### src/rtl/bsk_prd_bus_master.sv
// BSK PRD host bus initiator: turns single-word read/write requests into
// timed CS/address/strobe cycles and returns read data with a done pulse.
module bsk_prd_bus_master #(
  parameter logic [3:0]  CS         = 4'b1011,
  parameter logic [3:0]  CS_IDLE    = 4'b0000,
  parameter int unsigned SETUP_CYC  = 1,
  parameter int unsigned STROBE_CYC = 2,
  parameter int unsigned HOLD_CYC   = 1
) (
  input  logic        clk,
  input  logic        iRes,
  input  logic        iReq,
  input  logic        iWe,
  input  logic [1:0]  iAddr,
  input  logic [15:0] iWData,
  output logic        oBusy,
  output logic        oDone,
  output logic [15:0] oRData,
  output logic [3:0]  oCS,
  output logic [1:0]  oA,
  output logic        oRd,
  output logic        oWr,
  output logic [15:0] oDOut,
  output logic        oDOe,
  input  logic [15:0] iDIn
);

  // Zero-length phases are stretched to one clock.
  localparam int unsigned SetupEff  = (SETUP_CYC  == 0) ? 1 : SETUP_CYC;
  localparam int unsigned StrobeEff = (STROBE_CYC == 0) ? 1 : STROBE_CYC;
  localparam int unsigned HoldEff   = (HOLD_CYC   == 0) ? 1 : HOLD_CYC;
  localparam logic [3:0]  SetupLoad  = 4'(SetupEff - 1);
  localparam logic [3:0]  StrobeLoad = 4'(StrobeEff - 1);
  localparam logic [3:0]  HoldLoad   = 4'(HoldEff - 1);

  typedef enum logic [1:0] {IDLE, SETUP, STROBE, HOLD} state_t;

  state_t     state;
  logic [3:0] phaseCnt;
  logic       isWrite;

  always_ff @(posedge clk or posedge iRes) begin
    if (iRes) begin
      state    <= IDLE;
      phaseCnt <= 4'd0;
      isWrite  <= 1'b0;
      oCS      <= CS_IDLE;
      oA       <= 2'd0;
      oRd      <= 1'b1;
      oWr      <= 1'b1;
      oDOe     <= 1'b0;
      oDOut    <= 16'h0000;
      oRData   <= 16'h0000;
      oBusy    <= 1'b0;
      oDone    <= 1'b0;
    end else begin
      oDone <= 1'b0;
      case (state)
        IDLE: begin
          if (iReq) begin
            state    <= SETUP;
            phaseCnt <= SetupLoad;
            isWrite  <= iWe;
            oCS      <= CS;
            oA       <= iAddr;
            oBusy    <= 1'b1;
            oDOe     <= iWe;
            oDOut    <= iWe ? iWData : 16'h0000;
          end
        end
        SETUP: begin
          if (phaseCnt == 4'd0) begin
            state    <= STROBE;
            phaseCnt <= StrobeLoad;
            oRd      <= isWrite;
            oWr      <= ~isWrite;
          end else begin
            phaseCnt <= phaseCnt - 4'd1;
          end
        end
        STROBE: begin
          // Read data is taken on the edge that releases the strobe.
          if (phaseCnt == 4'd0) begin
            state    <= HOLD;
            phaseCnt <= HoldLoad;
            oRd      <= 1'b1;
            oWr      <= 1'b1;
            if (!isWrite) oRData <= iDIn;
          end else begin
            phaseCnt <= phaseCnt - 4'd1;
          end
        end
        HOLD: begin
          if (phaseCnt == 4'd0) begin
            state <= IDLE;
            oCS   <= CS_IDLE;
            oDOe  <= 1'b0;
            oBusy <= 1'b0;
            oDone <= 1'b1;
          end else begin
            phaseCnt <= phaseCnt - 4'd1;
          end
        end
        default: state <= IDLE;
      endcase
    end
  end

endmodule
### config.mk
export PLATFORM = ihp-sg13g2
export DESIGN_NAME = bsk_prd_bus_master
export DESIGN_NICKNAME = d
export VERILOG_FILES = /design/src/rtl/bsk_prd_bus_master.sv
export SDC_FILE = /design/constraint.sdc
export NUM_CORES = 1
export LEC_CHECK = 0
export ABC_AREA = 1
export BUFFER_PORTS_ARGS = -buffer_cell sg13g2_buf_4
export CORE_MARGIN = 20
export CORE_UTILIZATION = 54
export CTS_CLUSTER_DIAMETER = 150
export DETAILED_ROUTE_END_ITERATION = 12
export PLACE_DENSITY_LB_ADDON = 0.25
export SYNTH_ARGS = -nofsm -noshare
export SYNTH_HDL_FRONTEND = slang
export SYNTH_SLANG_ARGS = --single-unit
### constraint.sdc
create_clock -name clk -period 1.8 [get_ports clk]
set_input_delay 0.09 -clock clk [delete_from_list [all_inputs] [get_ports clk]]
set_output_delay 0.09 -clock clk [all_outputs]
set_load 0.01 [all_outputs]
==> results of run 1 <==
flip-flops by register name (all words and copies together), names as in the netlist:
register,count
oDOut,16
oRData,16
phaseCnt,4
oA,2
state,2
isWrite,1
oCS,1
oDOe,1
oDone,1
oRd,1
oWr,1
routing by layer:
layer	track usage, %	up-vias	wire length, um
Metal1	-	890	-
Metal2	16.55	727	3772
Metal3	11.68	21	3419
Metal4	0	0	63
Metal5	0	-	0
cell usage after synthesis:
| cell | instances |
|---|---|
| inv_1 | 45 |
| nor2_2 | 4 |
| nor2b_1 | 1 |
| xnor2_1 | 2 |
| buf_4 | 1 |
| inv_2 | 2 |
| mux2_1 | 2 |
| nand2_1 | 33 |
| nor2_1 | 4 |
| nand3_1 | 5 |
| dfrbpq_1 | 46 |
| nand2b_1 | 1 |
| buf_1 | 4 |
| a21oi_1 | 2 |
| a21o_1 | 1 |
| buf_2 | 1 |
| tielo | 1 |
| nand2_2 | 15 |
| nor3_1 | 3 |
| buf_8 | 3 |
| o21ai_1 | 38 |
cell type report:
class | count | area, sq um | area share, %
clock inverter | 2 | 10.89 | 0.2184
multi-input combinational | 111 | 1007 | 20.20
inverter | 47 | 259.5 | 5.206
tie | 1 | 7.258 | 0.1456
clock buffer | 9 | 130.6 | 2.621
sequential | 46 | 2253 | 45.21
timing repair buffer | 98 | 1315 | 26.39
worst max-delay path by stage:
stage / to / cells after the start / from
2_1_floorplan: isWrite$_DFFE_PP0P_ / 1 / iRes
3_3_place_gp: oRData[11]$_DFFE_PP0P_ / 6 / phaseCnt[0]$_DFFE_PP0P_
3_5_place_dp: oRData[6]$_DFFE_PP0P_ / 6 / phaseCnt[0]$_DFFE_PP0P_
4_1_cts: oRData[6]$_DFFE_PP0P_ / 6 / phaseCnt[0]$_DFFE_PP0P_
5_1_grt: oRData[6]$_DFFE_PP0P_ / 6 / phaseCnt[0]$_DFFE_PP0P_
6_report: oRData[6]$_DFFE_PP0P_ / 6 / phaseCnt[0]$_DFFE_PP0P_
metrics by stage:
stage	setup WS, ps	instances	hold WS (ps)	utilization, %	total power, W
floorplan	698.8	214	182.7	-	0.002809
global placement	618.6	300	248.7	74.01	0.003489
detailed placement	518.3	300	252.9	74.01	0.003513
CTS	492.7	311	11.35	76.19	0.003909
global route	343.1	314	3.551	76.95	0.004098
finish	477.9	314	20.25	76.95	0.003881
logic make-up (layout without fill, tap and decap cells):
group                  after synthesis  count (layout)  share of synthesized area, %
multiplexers                         2               2                        0.9940
AO/OA/AOI/OAI                       41              41                         10.29
XOR/XNOR                             2               2                        0.7952
other                                1               1                        0.1988
AND/OR/NAND/NOR                     66              66                         15.51
buffers and inverters               56             156                         10.49
flip-flops                          46              46                         61.73
power breakdown:
group,internal (W),switching (W),total (W)
logic,0.000671,0.000571,0.00124
clock network,0.000187,0.000207,0.000394
registers,0.00205,0.000192,0.00224
total,0.00291,0.000970,0.00388
worst reg2reg max path, stage delays in order, from the launching register on:
cell and delay [ps]:
dfrbpq_1 230, nor2_2 90, nand3_1 230, nor2_2 250
buf_1 230, nand2_1 110, o21ai_1 50
what timing repair did:
item	4_1_cts	5_1_grt
hold buffers	0	3
endpoints found under the hold margin	0	3
endpoints found under the setup margin	0	0
==> results.sh, run 1 <==
export IMPL_outcome="completed"
export IMPL_tightest_slew_ps=249.6
export IMPL_rrSetupSlack_ps=480
export IMPL_routed_via_density=5.217
export IMPL_fp_dieW_um=122.2
export IMPL_cp_start_kind="flop"
export IMPL_rows=21
export IMPL_arrival_ps=1420
export IMPL_first_global_vias=1728
export IMPL_min_to="oRData[2]$_DFFE_PP0P_"
export IMPL_ios=81
export IMPL_crit_slowest_cell="nor2_2"
export IMPL_port_buffers=79
export IMPL_worstReg2RegEnd="oRData[6]$_DFFE_PP0P_"
export IMPL_finalMaxSlewViolations=0
export IMPL_cp_required_ps=1890
export IMPL_cts_tree="built"
export IMPL_syn_avg_cell_area_sq_um=17.06
export IMPL_drt_iter0_drc=44
export IMPL_grt_overflow_total=0
export IMPL_grt_usage_pct=6.919
export IMPL_cts_setup_buffers=0
export IMPL_cts_reportedPaths_clkPinSlew_ps=40
export IMPL_reg2reg_from="phaseCnt[0]$_DFFE_PP0P_"
export IMPL_worst_clock_skew_ps=3.201
export IMPL_synth_top_area_share_pct=61.73
export IMPL_cts_root_buf="buf_4"
export IMPL_slew_headroom_pct=90.05
export IMPL_die_y_um=122.2
export IMPL_grt_max_degree=9
export IMPL_drt_wl_total_um=7255
export IMPL_finalCritPeriodShare_pct=73.45
export IMPL_grt_pass1_wl_um=10980
export IMPL_syn2layout_area_growth_pct=36.53
export IMPL_final_area_sq_mm=0.004984
export IMPL_die_area_sq_mm=0.01494
export IMPL_tns_ps=0
export IMPL_yosys_register_bits=46
export IMPL_hpwl_um=5942
export IMPL_cts_sinks=46
export IMPL_crit_path_max_incr_delay_ps=250
export IMPL_numCtsBuffers=9
export IMPL_crit_chain="nor2_2 > nand3_1 > nor2_2 > buf_1 > nand2_1 > o21ai_1"
export IMPL_wire_per_inst_um=23.11
export IMPL_first_pass_iters=4
export IMPL_reg2reg_depth=6
export IMPL_syn_cell_area_sq_mm=0.003651
export IMPL_fin_nets=352
export IMPL_layout_common_cells="buf_4, inv_1, dfrbpq_1"
export IMPL_min_period_ps=1322
export IMPL_mostFrequentLayoutCell="buf_4"
export IMPL_rsz0062_at_grt="false"
export IMPL_insertion_delay_ps=230
export IMPL_netlist_top_cells_area="dfrbpq_1, o21ai_1, inv_1, nand2_1, nand2_2"
export IMPL_diodes=0
export IMPL_start_util_pct=56.36
export IMPL_worstHoldPathCells=3
export IMPL_synth_warnings=1
export IMPL_drv_fanout=0
export IMPL_maxCapViolations=0
export IMPL_clockBufferDepth=2
export IMPL_cp_max_fo=8
export IMPL_synthCells=214
export IMPL_drc=0
export IMPL_peakVddDrop_v=0.008158
export IMPL_gp_congestion=0.5417
export IMPL_syn_nets=252
export IMPL_place_area_sq_mm=0.004794
export IMPL_synth_top_cell_by_area="dfrbpq_1"
export IMPL_critPathTopFamily="simple AND/OR/NAND/NOR gates"
export IMPL_core_sq_mm=0.006477
export IMPL_fmax_mhz=756.4
export IMPL_yosysSeqAreaShare_pct=61.73
export IMPL_endpoint_kind="flop"
export IMPL_antenna_found_initial=0
export IMPL_ant_nets=0
export IMPL_drive_above_1_share_pct=35.35
export IMPL_h_tree_depth=3
export IMPL_timing_worst_setup_path_type="flop to flop"
export IMPL_power_density_mw_per_mm2=778.6
export IMPL_power_leakage_nw=134.1
export IMPL_min_from="iDIn[2]"
export IMPL_hold_viol=0
export IMPL_vias=1638
export IMPL_tapCellCount=0
export IMPL_ctsResizeCount=0
export IMPL_finalSetupViolCount=0
export IMPL_cp_common_cell="nor2_2"
export IMPL_synth_cell_type_count=21
export IMPL_fill_cells=280
export IMPL_hp_class="primary input to flop"
export IMPL_worst_path_buf_inv=1
Power figures use the tool's default switching activity.
==> run 2: changes to the inputs <==
Settings changed: CORE_UTILIZATION 54 to 50.
Clock period 1.8 ns to 1.3 ns, I/O delays scaled along.
==> results.sh, run 2 (synthesis results as in run 1) <==
export IMPL_outcome="completed"
export IMPL_grt_max_degree=9
export IMPL_power_leakage_nw=143.0
export IMPL_fmax_mhz=912.0
export IMPL_tapCellCount=0
export IMPL_die_y_um=125.4
export IMPL_cts_setup_buffers=0
export IMPL_drc=0
export IMPL_grt_pass1_wl_um=11810
export IMPL_wire_per_inst_um=23.62
export IMPL_first_pass_iters=4
export IMPL_grt_usage_pct=6.849
export IMPL_rrSetupSlack_ps=200
export IMPL_drive_above_1_share_pct=33.13
export IMPL_rsz0062_at_grt="false"
export IMPL_h_tree_depth=3
export IMPL_drv_fanout=0
export IMPL_antenna_found_initial=0
export IMPL_die_area_sq_mm=0.01574
export IMPL_drt_iter0_drc=37
export IMPL_fp_dieW_um=125.4
export IMPL_largestRegisters="oDOut (16), oRData (16), phaseCnt (4)"
export IMPL_finalMaxSlewViolations=0
export IMPL_first_global_vias=1762
export IMPL_fin_nets=367
export IMPL_insertion_delay_ps=230
export IMPL_tightest_slew_ps=227.0
export IMPL_cp_start_kind="flop"
export IMPL_cp_required_ps=1390
export IMPL_syn2layout_area_growth_pct=42.64
export IMPL_grt_overflow_total=0
export IMPL_cts_root_buf="buf_4"
export IMPL_cts_reportedPaths_clkPinSlew_ps=50
export IMPL_cp_max_fo=8
export IMPL_arrival_ps=1180
export IMPL_cts_tree="built"
export IMPL_slew_headroom_pct=90.95
export IMPL_numCtsBuffers=9
export IMPL_gp_congestion=0.5329
export IMPL_p_total_w=0.005435
export IMPL_peakVddDrop_v=0.01669
export IMPL_min_period_ps=1096
export IMPL_cts_sinks=46
export IMPL_maxCapViolations=0
export IMPL_layout_common_cells="buf_4, inv_1, dfrbpq_1"
export IMPL_rows=21
export IMPL_timing_worst_setup_path_type="flop to flop"
export IMPL_start_util_pct=54.13
export IMPL_worstHoldPathCells=3
export IMPL_ios=81
export IMPL_fin_util_pct=77.21
export IMPL_mostFrequentLayoutCell="buf_4"
export IMPL_tns_ps=0
export IMPL_endpoint_kind="flop"
export IMPL_hold_viol=0
export IMPL_clockBufferDepth=2
export IMPL_vias=1663
export IMPL_hp_class="primary input to flop"
export IMPL_port_buffers=79
export IMPL_power_density_mw_per_mm2=1044
export IMPL_ant_nets=0
export IMPL_hpwl_um=6072
export IMPL_reg2reg_depth=7
export IMPL_finalCritPeriodShare_pct=84.34
export IMPL_worst_clock_skew_ps=5.003
export IMPL_diodes=0
export IMPL_core_sq_mm=0.006744
export IMPL_finalSetupViolCount=0
export IMPL_routed_via_density=5.055
export IMPL_drt_wl_total_um=7770
## run 2: cell count changes in the layout (fill, tap and decap cells not counted)
cell | before | now
buf_1 | 14 | 18
buf_2 | 2 | 0
dlygate4sd3_1 | 3 | 16
## run 2: path summary, 6_finish.rpt
check,from,endpoint
setup reg to reg,state[1]$_DFFE_PP0P_,oRData[5]$_DFFE_PP0P_
max in group asynchronous,iRes,oA[0]$_DFFE_PP0P_
setup / recovery,state[1]$_DFFE_PP0P_,oRData[5]$_DFFE_PP0P_
hold / removal,iWData[4],oDOut[4]$_DFFE_PP0P_
hold reg to reg,oRd$_DFFE_PP1P_,oRd$_DFFE_PP1P_
min in group asynchronous,iRes,oWr$_DFFE_PP1P_
## run 2: layer usage
| metal | share of wire, % | track usage, % | wire length (um) | vias to the layer above |
|---|---|---|---|---|
| Metal5 | 0 | 0 | 0 | - |
| Metal4 | 0.57 | 0 | 44 | 0 |
| Metal3 | 48 | 11.50 | 3702 | 14 |
| Metal2 | 52 | 16.48 | 4023 | 732 |
| Metal1 | - | - | - | 917 |
## run 2: worst max-delay path, cell delays in order (launching register included)
cell and delay, ps:
dfrbpq_1 220, inv_1 70, nor2_1 90, nand2_1 70
nor2_2 150, buf_1 230, nand2_2 80, o21ai_1 50
## run 2: repair_timing
item / in CTS / in global routing
resized for setup: 0 / 0
setup endpoints to repair: 0 / 0
hold buffers: 10 / 6
endpoints found under the hold margin: 10 / 6
## run 2: area by class of cell
type	count	area, sq um
fill	270	1537
sequential	46	2253
tie	1	7.258
multi-input combinational	111	1007
timing repair buffer	113	1539
inverter	47	259.5
clock buffer	9	130.6
clock inverter	2	10.89
## run 2: metrics by stage
| stage | instances | setup WS, ps | area [sq um] | hold WS [ps] |
|---|---|---|---|---|
| CTS | 323 | 216.6 | 5109 | 1.814 |
| finish | 329 | 203.5 | 5207 | 6.003 |
| floorplan | 214 | 223.8 | 3651 | 157.7 |
| global placement | 302 | 278.3 | 4805 | 224.6 |
| global route | 329 | 90.94 | 5207 | -8.258 |
| detailed placement | 302 | 240.2 | 4805 | 228.4 |
## run 2: power breakdown
group	internal, W	switching, W
combinational	0.000958	0.000806
sequential	0.00284	0.000273
clock	0.000259	0.000298
==> run 3: changes to the inputs <==
Settings changed: ABC_AREA 1 to 0, CORE_UTILIZATION 50 to 45.
Clock period 1.3 ns to 0.99 ns, I/O delays scaled along.
==> results.sh, run 3 <==
export IMPL_fp_dieW_um=129.8
export IMPL_peakVddDrop_v=0.009755
export IMPL_reg2reg_depth=4
export IMPL_min_from="iAddr[0]"
export IMPL_syn2layout_area_growth_pct=51.95
export IMPL_port_buffers=79
export IMPL_hold_viol=0
export IMPL_synth_top_area_share_pct=62.16
export IMPL_vias=1724
export IMPL_hp_class="primary input to flop"
export IMPL_worstReg2RegEnd="oRData[3]$_DFFE_PP0P_"
export IMPL_fmax_mhz=966.7
export IMPL_drv_fanout=0
export IMPL_violations="setup timing"
export IMPL_die_area_sq_mm=0.01684
export IMPL_synth_ff_type="dfrbpq_1"
export IMPL_pwr_share_seq_pct=54.0
export IMPL_grt_max_degree=9
export IMPL_slew_headroom_pct=91.12
export IMPL_metal4_usage_pct=0
export IMPL_rrSetupSlack_ps=-40
export IMPL_ios=81
export IMPL_syn_cell_area_sq_mm=0.003625
export IMPL_finalMaxSlewViolations=0
export IMPL_drt_iter0_drc=134
export IMPL_grtUsagemetal3_pct=10.23
export IMPL_diodes=0
export IMPL_grt_overflow_total=0
export IMPL_tns_ps=-541.9
export IMPL_netlist_top_cells_count="dfrbpq_1, o21ai_1, nand2_1, mux2_1, buf_1"
export IMPL_dpl_cell_count=271
export IMPL_cp_required_ps=1110
export IMPL_core_sq_mm=0.007762
export IMPL_numCtsBuffers=9
export IMPL_drive_above_1_share_pct=33.33
export IMPL_tightest_slew_ps=222.7
export IMPL_p_clk_share_pct=11.1
export IMPL_mostFrequentLayoutCell="buf_4"
export IMPL_routed_via_density=5.473
export IMPL_wire_per_inst_um=26.71
export IMPL_synth_cell_type_count=26
export IMPL_synthCells=176
export IMPL_yosysSeqAreaShare_pct=62.16
export IMPL_crit_slowest_cell="or4_1"
export IMPL_fin_util_pct=70.97
export IMPL_syn_avg_cell_area_sq_um=20.60
export IMPL_h_tree_depth=3
export IMPL_rsz0062_at_grt="true"
export IMPL_outcome="finished with violations"
export IMPL_clockBufferDepth=2
export IMPL_finalCritPeriodShare_pct=104.5
export IMPL_combPwrFrac_pct=34.9
export IMPL_cts_root_buf="buf_4"
export IMPL_min_to="oA[0]$_DFFE_PP0P_"
export IMPL_antenna_found_initial=0
export IMPL_worst_clock_skew_ps=6.317
export IMPL_timing_worst_setup_path_type="flop to flop"
export IMPL_cp_max_fo=6
export IMPL_cts_reportedPaths_clkPinSlew_ps=50
export IMPL_ant_nets=0
export IMPL_cp_start_kind="flop"
export IMPL_grt_util_metal2_pct=18.22
export IMPL_reg2reg_from="phaseCnt[2]$_DFFE_PP0P_"
export IMPL_synthMostInstantiatedCell="dfrbpq_1"
export IMPL_min_period_ps=1034
export IMPL_p_sw_share_pct=24.52
export IMPL_netlist_top_cells_area="dfrbpq_1, o21ai_1, mux2_1, nand2_1, mux2_2"
export IMPL_grt_busiest_layer="Metal2"
export IMPL_cts_sinks=46
export IMPL_grt_usage_pct=6.849
export IMPL_first_global_vias=1748
export IMPL_hpwl_um=6239
export IMPL_gp_congestion=0.5586
export IMPL_fin_nets=348
export IMPL_die_y_um=129.8
export IMPL_drt_wl_total_um=8414
export IMPL_p_int_w=0.005551
export IMPL_worstHoldPathCells=2
export IMPL_rows=23
export IMPL_cts_tree="built"
export IMPL_layout_setup_ws_ps=-44.43
export IMPL_finalSetupViolCount=16
export IMPL_synth_warnings=1
export IMPL_layout_common_cells="buf_4, dfrbpq_1, o21ai_1"
export IMPL_p_switching_w=0.001804
export IMPL_syn_nets=214
export IMPL_power_leakage_nw=193.1
export IMPL_maxCapViolations=0
export IMPL_crit_path_max_incr_delay_ps=230
export IMPL_drc=0
export IMPL_arrival_ps=1150
export IMPL_first_pass_iters=4
export IMPL_insertion_delay_ps=230
export IMPL_start_util_pct=46.70
export IMPL_synth_top_cell_by_area="dfrbpq_1"
export IMPL_yosys_register_bits=46
export IMPL_endpoint_kind="flop"
export IMPL_fin_cells=315
export IMPL_grt_pass1_wl_um=12590
export IMPL_tapCellCount=0
export IMPL_power_density_mw_per_mm2=1335
export IMPL_crit_chain="or4_1 > nor4_2 > buf_4 > mux2_2"
export IMPL_largestRegisters="oDOut (16), oRData (16), phaseCnt (4)"
run 3: cell count changes after synthesis, sizes merged, moves of 2 or more:
cell / change
nor3: -2
buf: +6
nor2: -6
nand2: -28
inv: -40
nand3: +2
and3: +2
mux2: +18
nor4: +3
o21ai: +2
run 3: kinds of logic (layout without fill, tap and decap cells):
group | after synthesis | in the layout | share of synthesized area (%)
AOI/OAI and AO/OA | 44 | 44 | 11.26
xor gates and xnor gates | 1 | 1 | 0.4004
buffers and inverters | 22 | 161 | 5.005
DFF | 46 | 46 | 62.16
muxes | 20 | 20 | 10.31
other | 1 | 1 | 0.2002
and+or+nand+nor | 42 | 42 | 10.66
run 3: worst max-delay path: cells and delay by family, from the launching register on:
| family | cells | cell delay, ps |
|---|---|---|
| AND/OR/NAND/NOR | 2 | 380 |
| flip-flops | 1 | 180 |
| multiplexers | 1 | 180 |
| buffers and inverters | 1 | 170 |
run 3: repair_timing:
| action | in CTS | in global routing |
|---|---|---|
| cloned | 0 | 0 |
| pin swaps | 0 | 1 |
| gates resized for setup | 1 | 3 |
| setup endpoints to repair | 16 | 33 |
| setup buffers | 1 | 0 |
| hold buffers | 18 | 9 |
| endpoints found under the hold margin | 18 | 9 |
run 3: worst max-delay path by stage:
| stage | from | end |
|---|---|---|
| global route | phaseCnt[2]$_DFFE_PP0P_ | oRData[9]$_DFFE_PP0P_ |
| global placement | phaseCnt[3]$_DFFE_PP0P_ | oRData[3]$_DFFE_PP0P_ |
| CTS | phaseCnt[2]$_DFFE_PP0P_ | oRData[3]$_DFFE_PP0P_ |
| detailed placement | phaseCnt[2]$_DFFE_PP0P_ | oRData[3]$_DFFE_PP0P_ |
| floorplan | phaseCnt[0]$_DFFE_PP0P_ | oRData[0]$_DFFE_PP0P_ |
| finish | phaseCnt[2]$_DFFE_PP0P_ | oRData[3]$_DFFE_PP0P_ |
run 3: area by class of cell:
class	count	area, sq um
Tie cell	1	7.258
Fill cell	349	2253
Inverter	7	39.92
Multi-Input combinational cell	107	1187
Clock inverter	2	10.89
Clock buffer	14	166.9
Timing Repair Buffer	138	1840
Sequential cell	46	2257
run 3: per-stage QoR:
step | power, W | instance area [sq um] | hold slack (ps) | setup slack, ps
floorplan | 0.005171 | 3631 | 154.6 | -191.6
global placement | 0.006435 | 4870 | 223.9 | -12.00
detailed placement | 0.006474 | 4870 | 224.0 | -59.10
CTS | 0.007342 | 5354 | 1.833 | -63.01
global route | 0.007733 | 5509 | 2.390 | -122.7
finish | 0.007355 | 5509 | 15.51 | -44.43
run 3: power groups by stage:
stage / clock network, W / registers, W / logic (W)
6_report: 0.000814 / 0.00397 / 0.00257
5_1_grt: 0.000899 / 0.00405 / 0.00279
4_1_cts: 0.000824 / 0.00397 / 0.00255
3_5_place_dp: 0 / 0.00400 / 0.00247
3_3_place_gp: 0 / 0.00401 / 0.00243
2_1_floorplan: 0 / 0.00406 / 0.00111
run 3: layer usage:
metal	wire, um	up-vias	part of all wire, %
Metal5	0	-	0
Metal4	34	0	0.40
Metal3	3582	8	43
Metal2	4797	802	57
Metal1	-	914	-
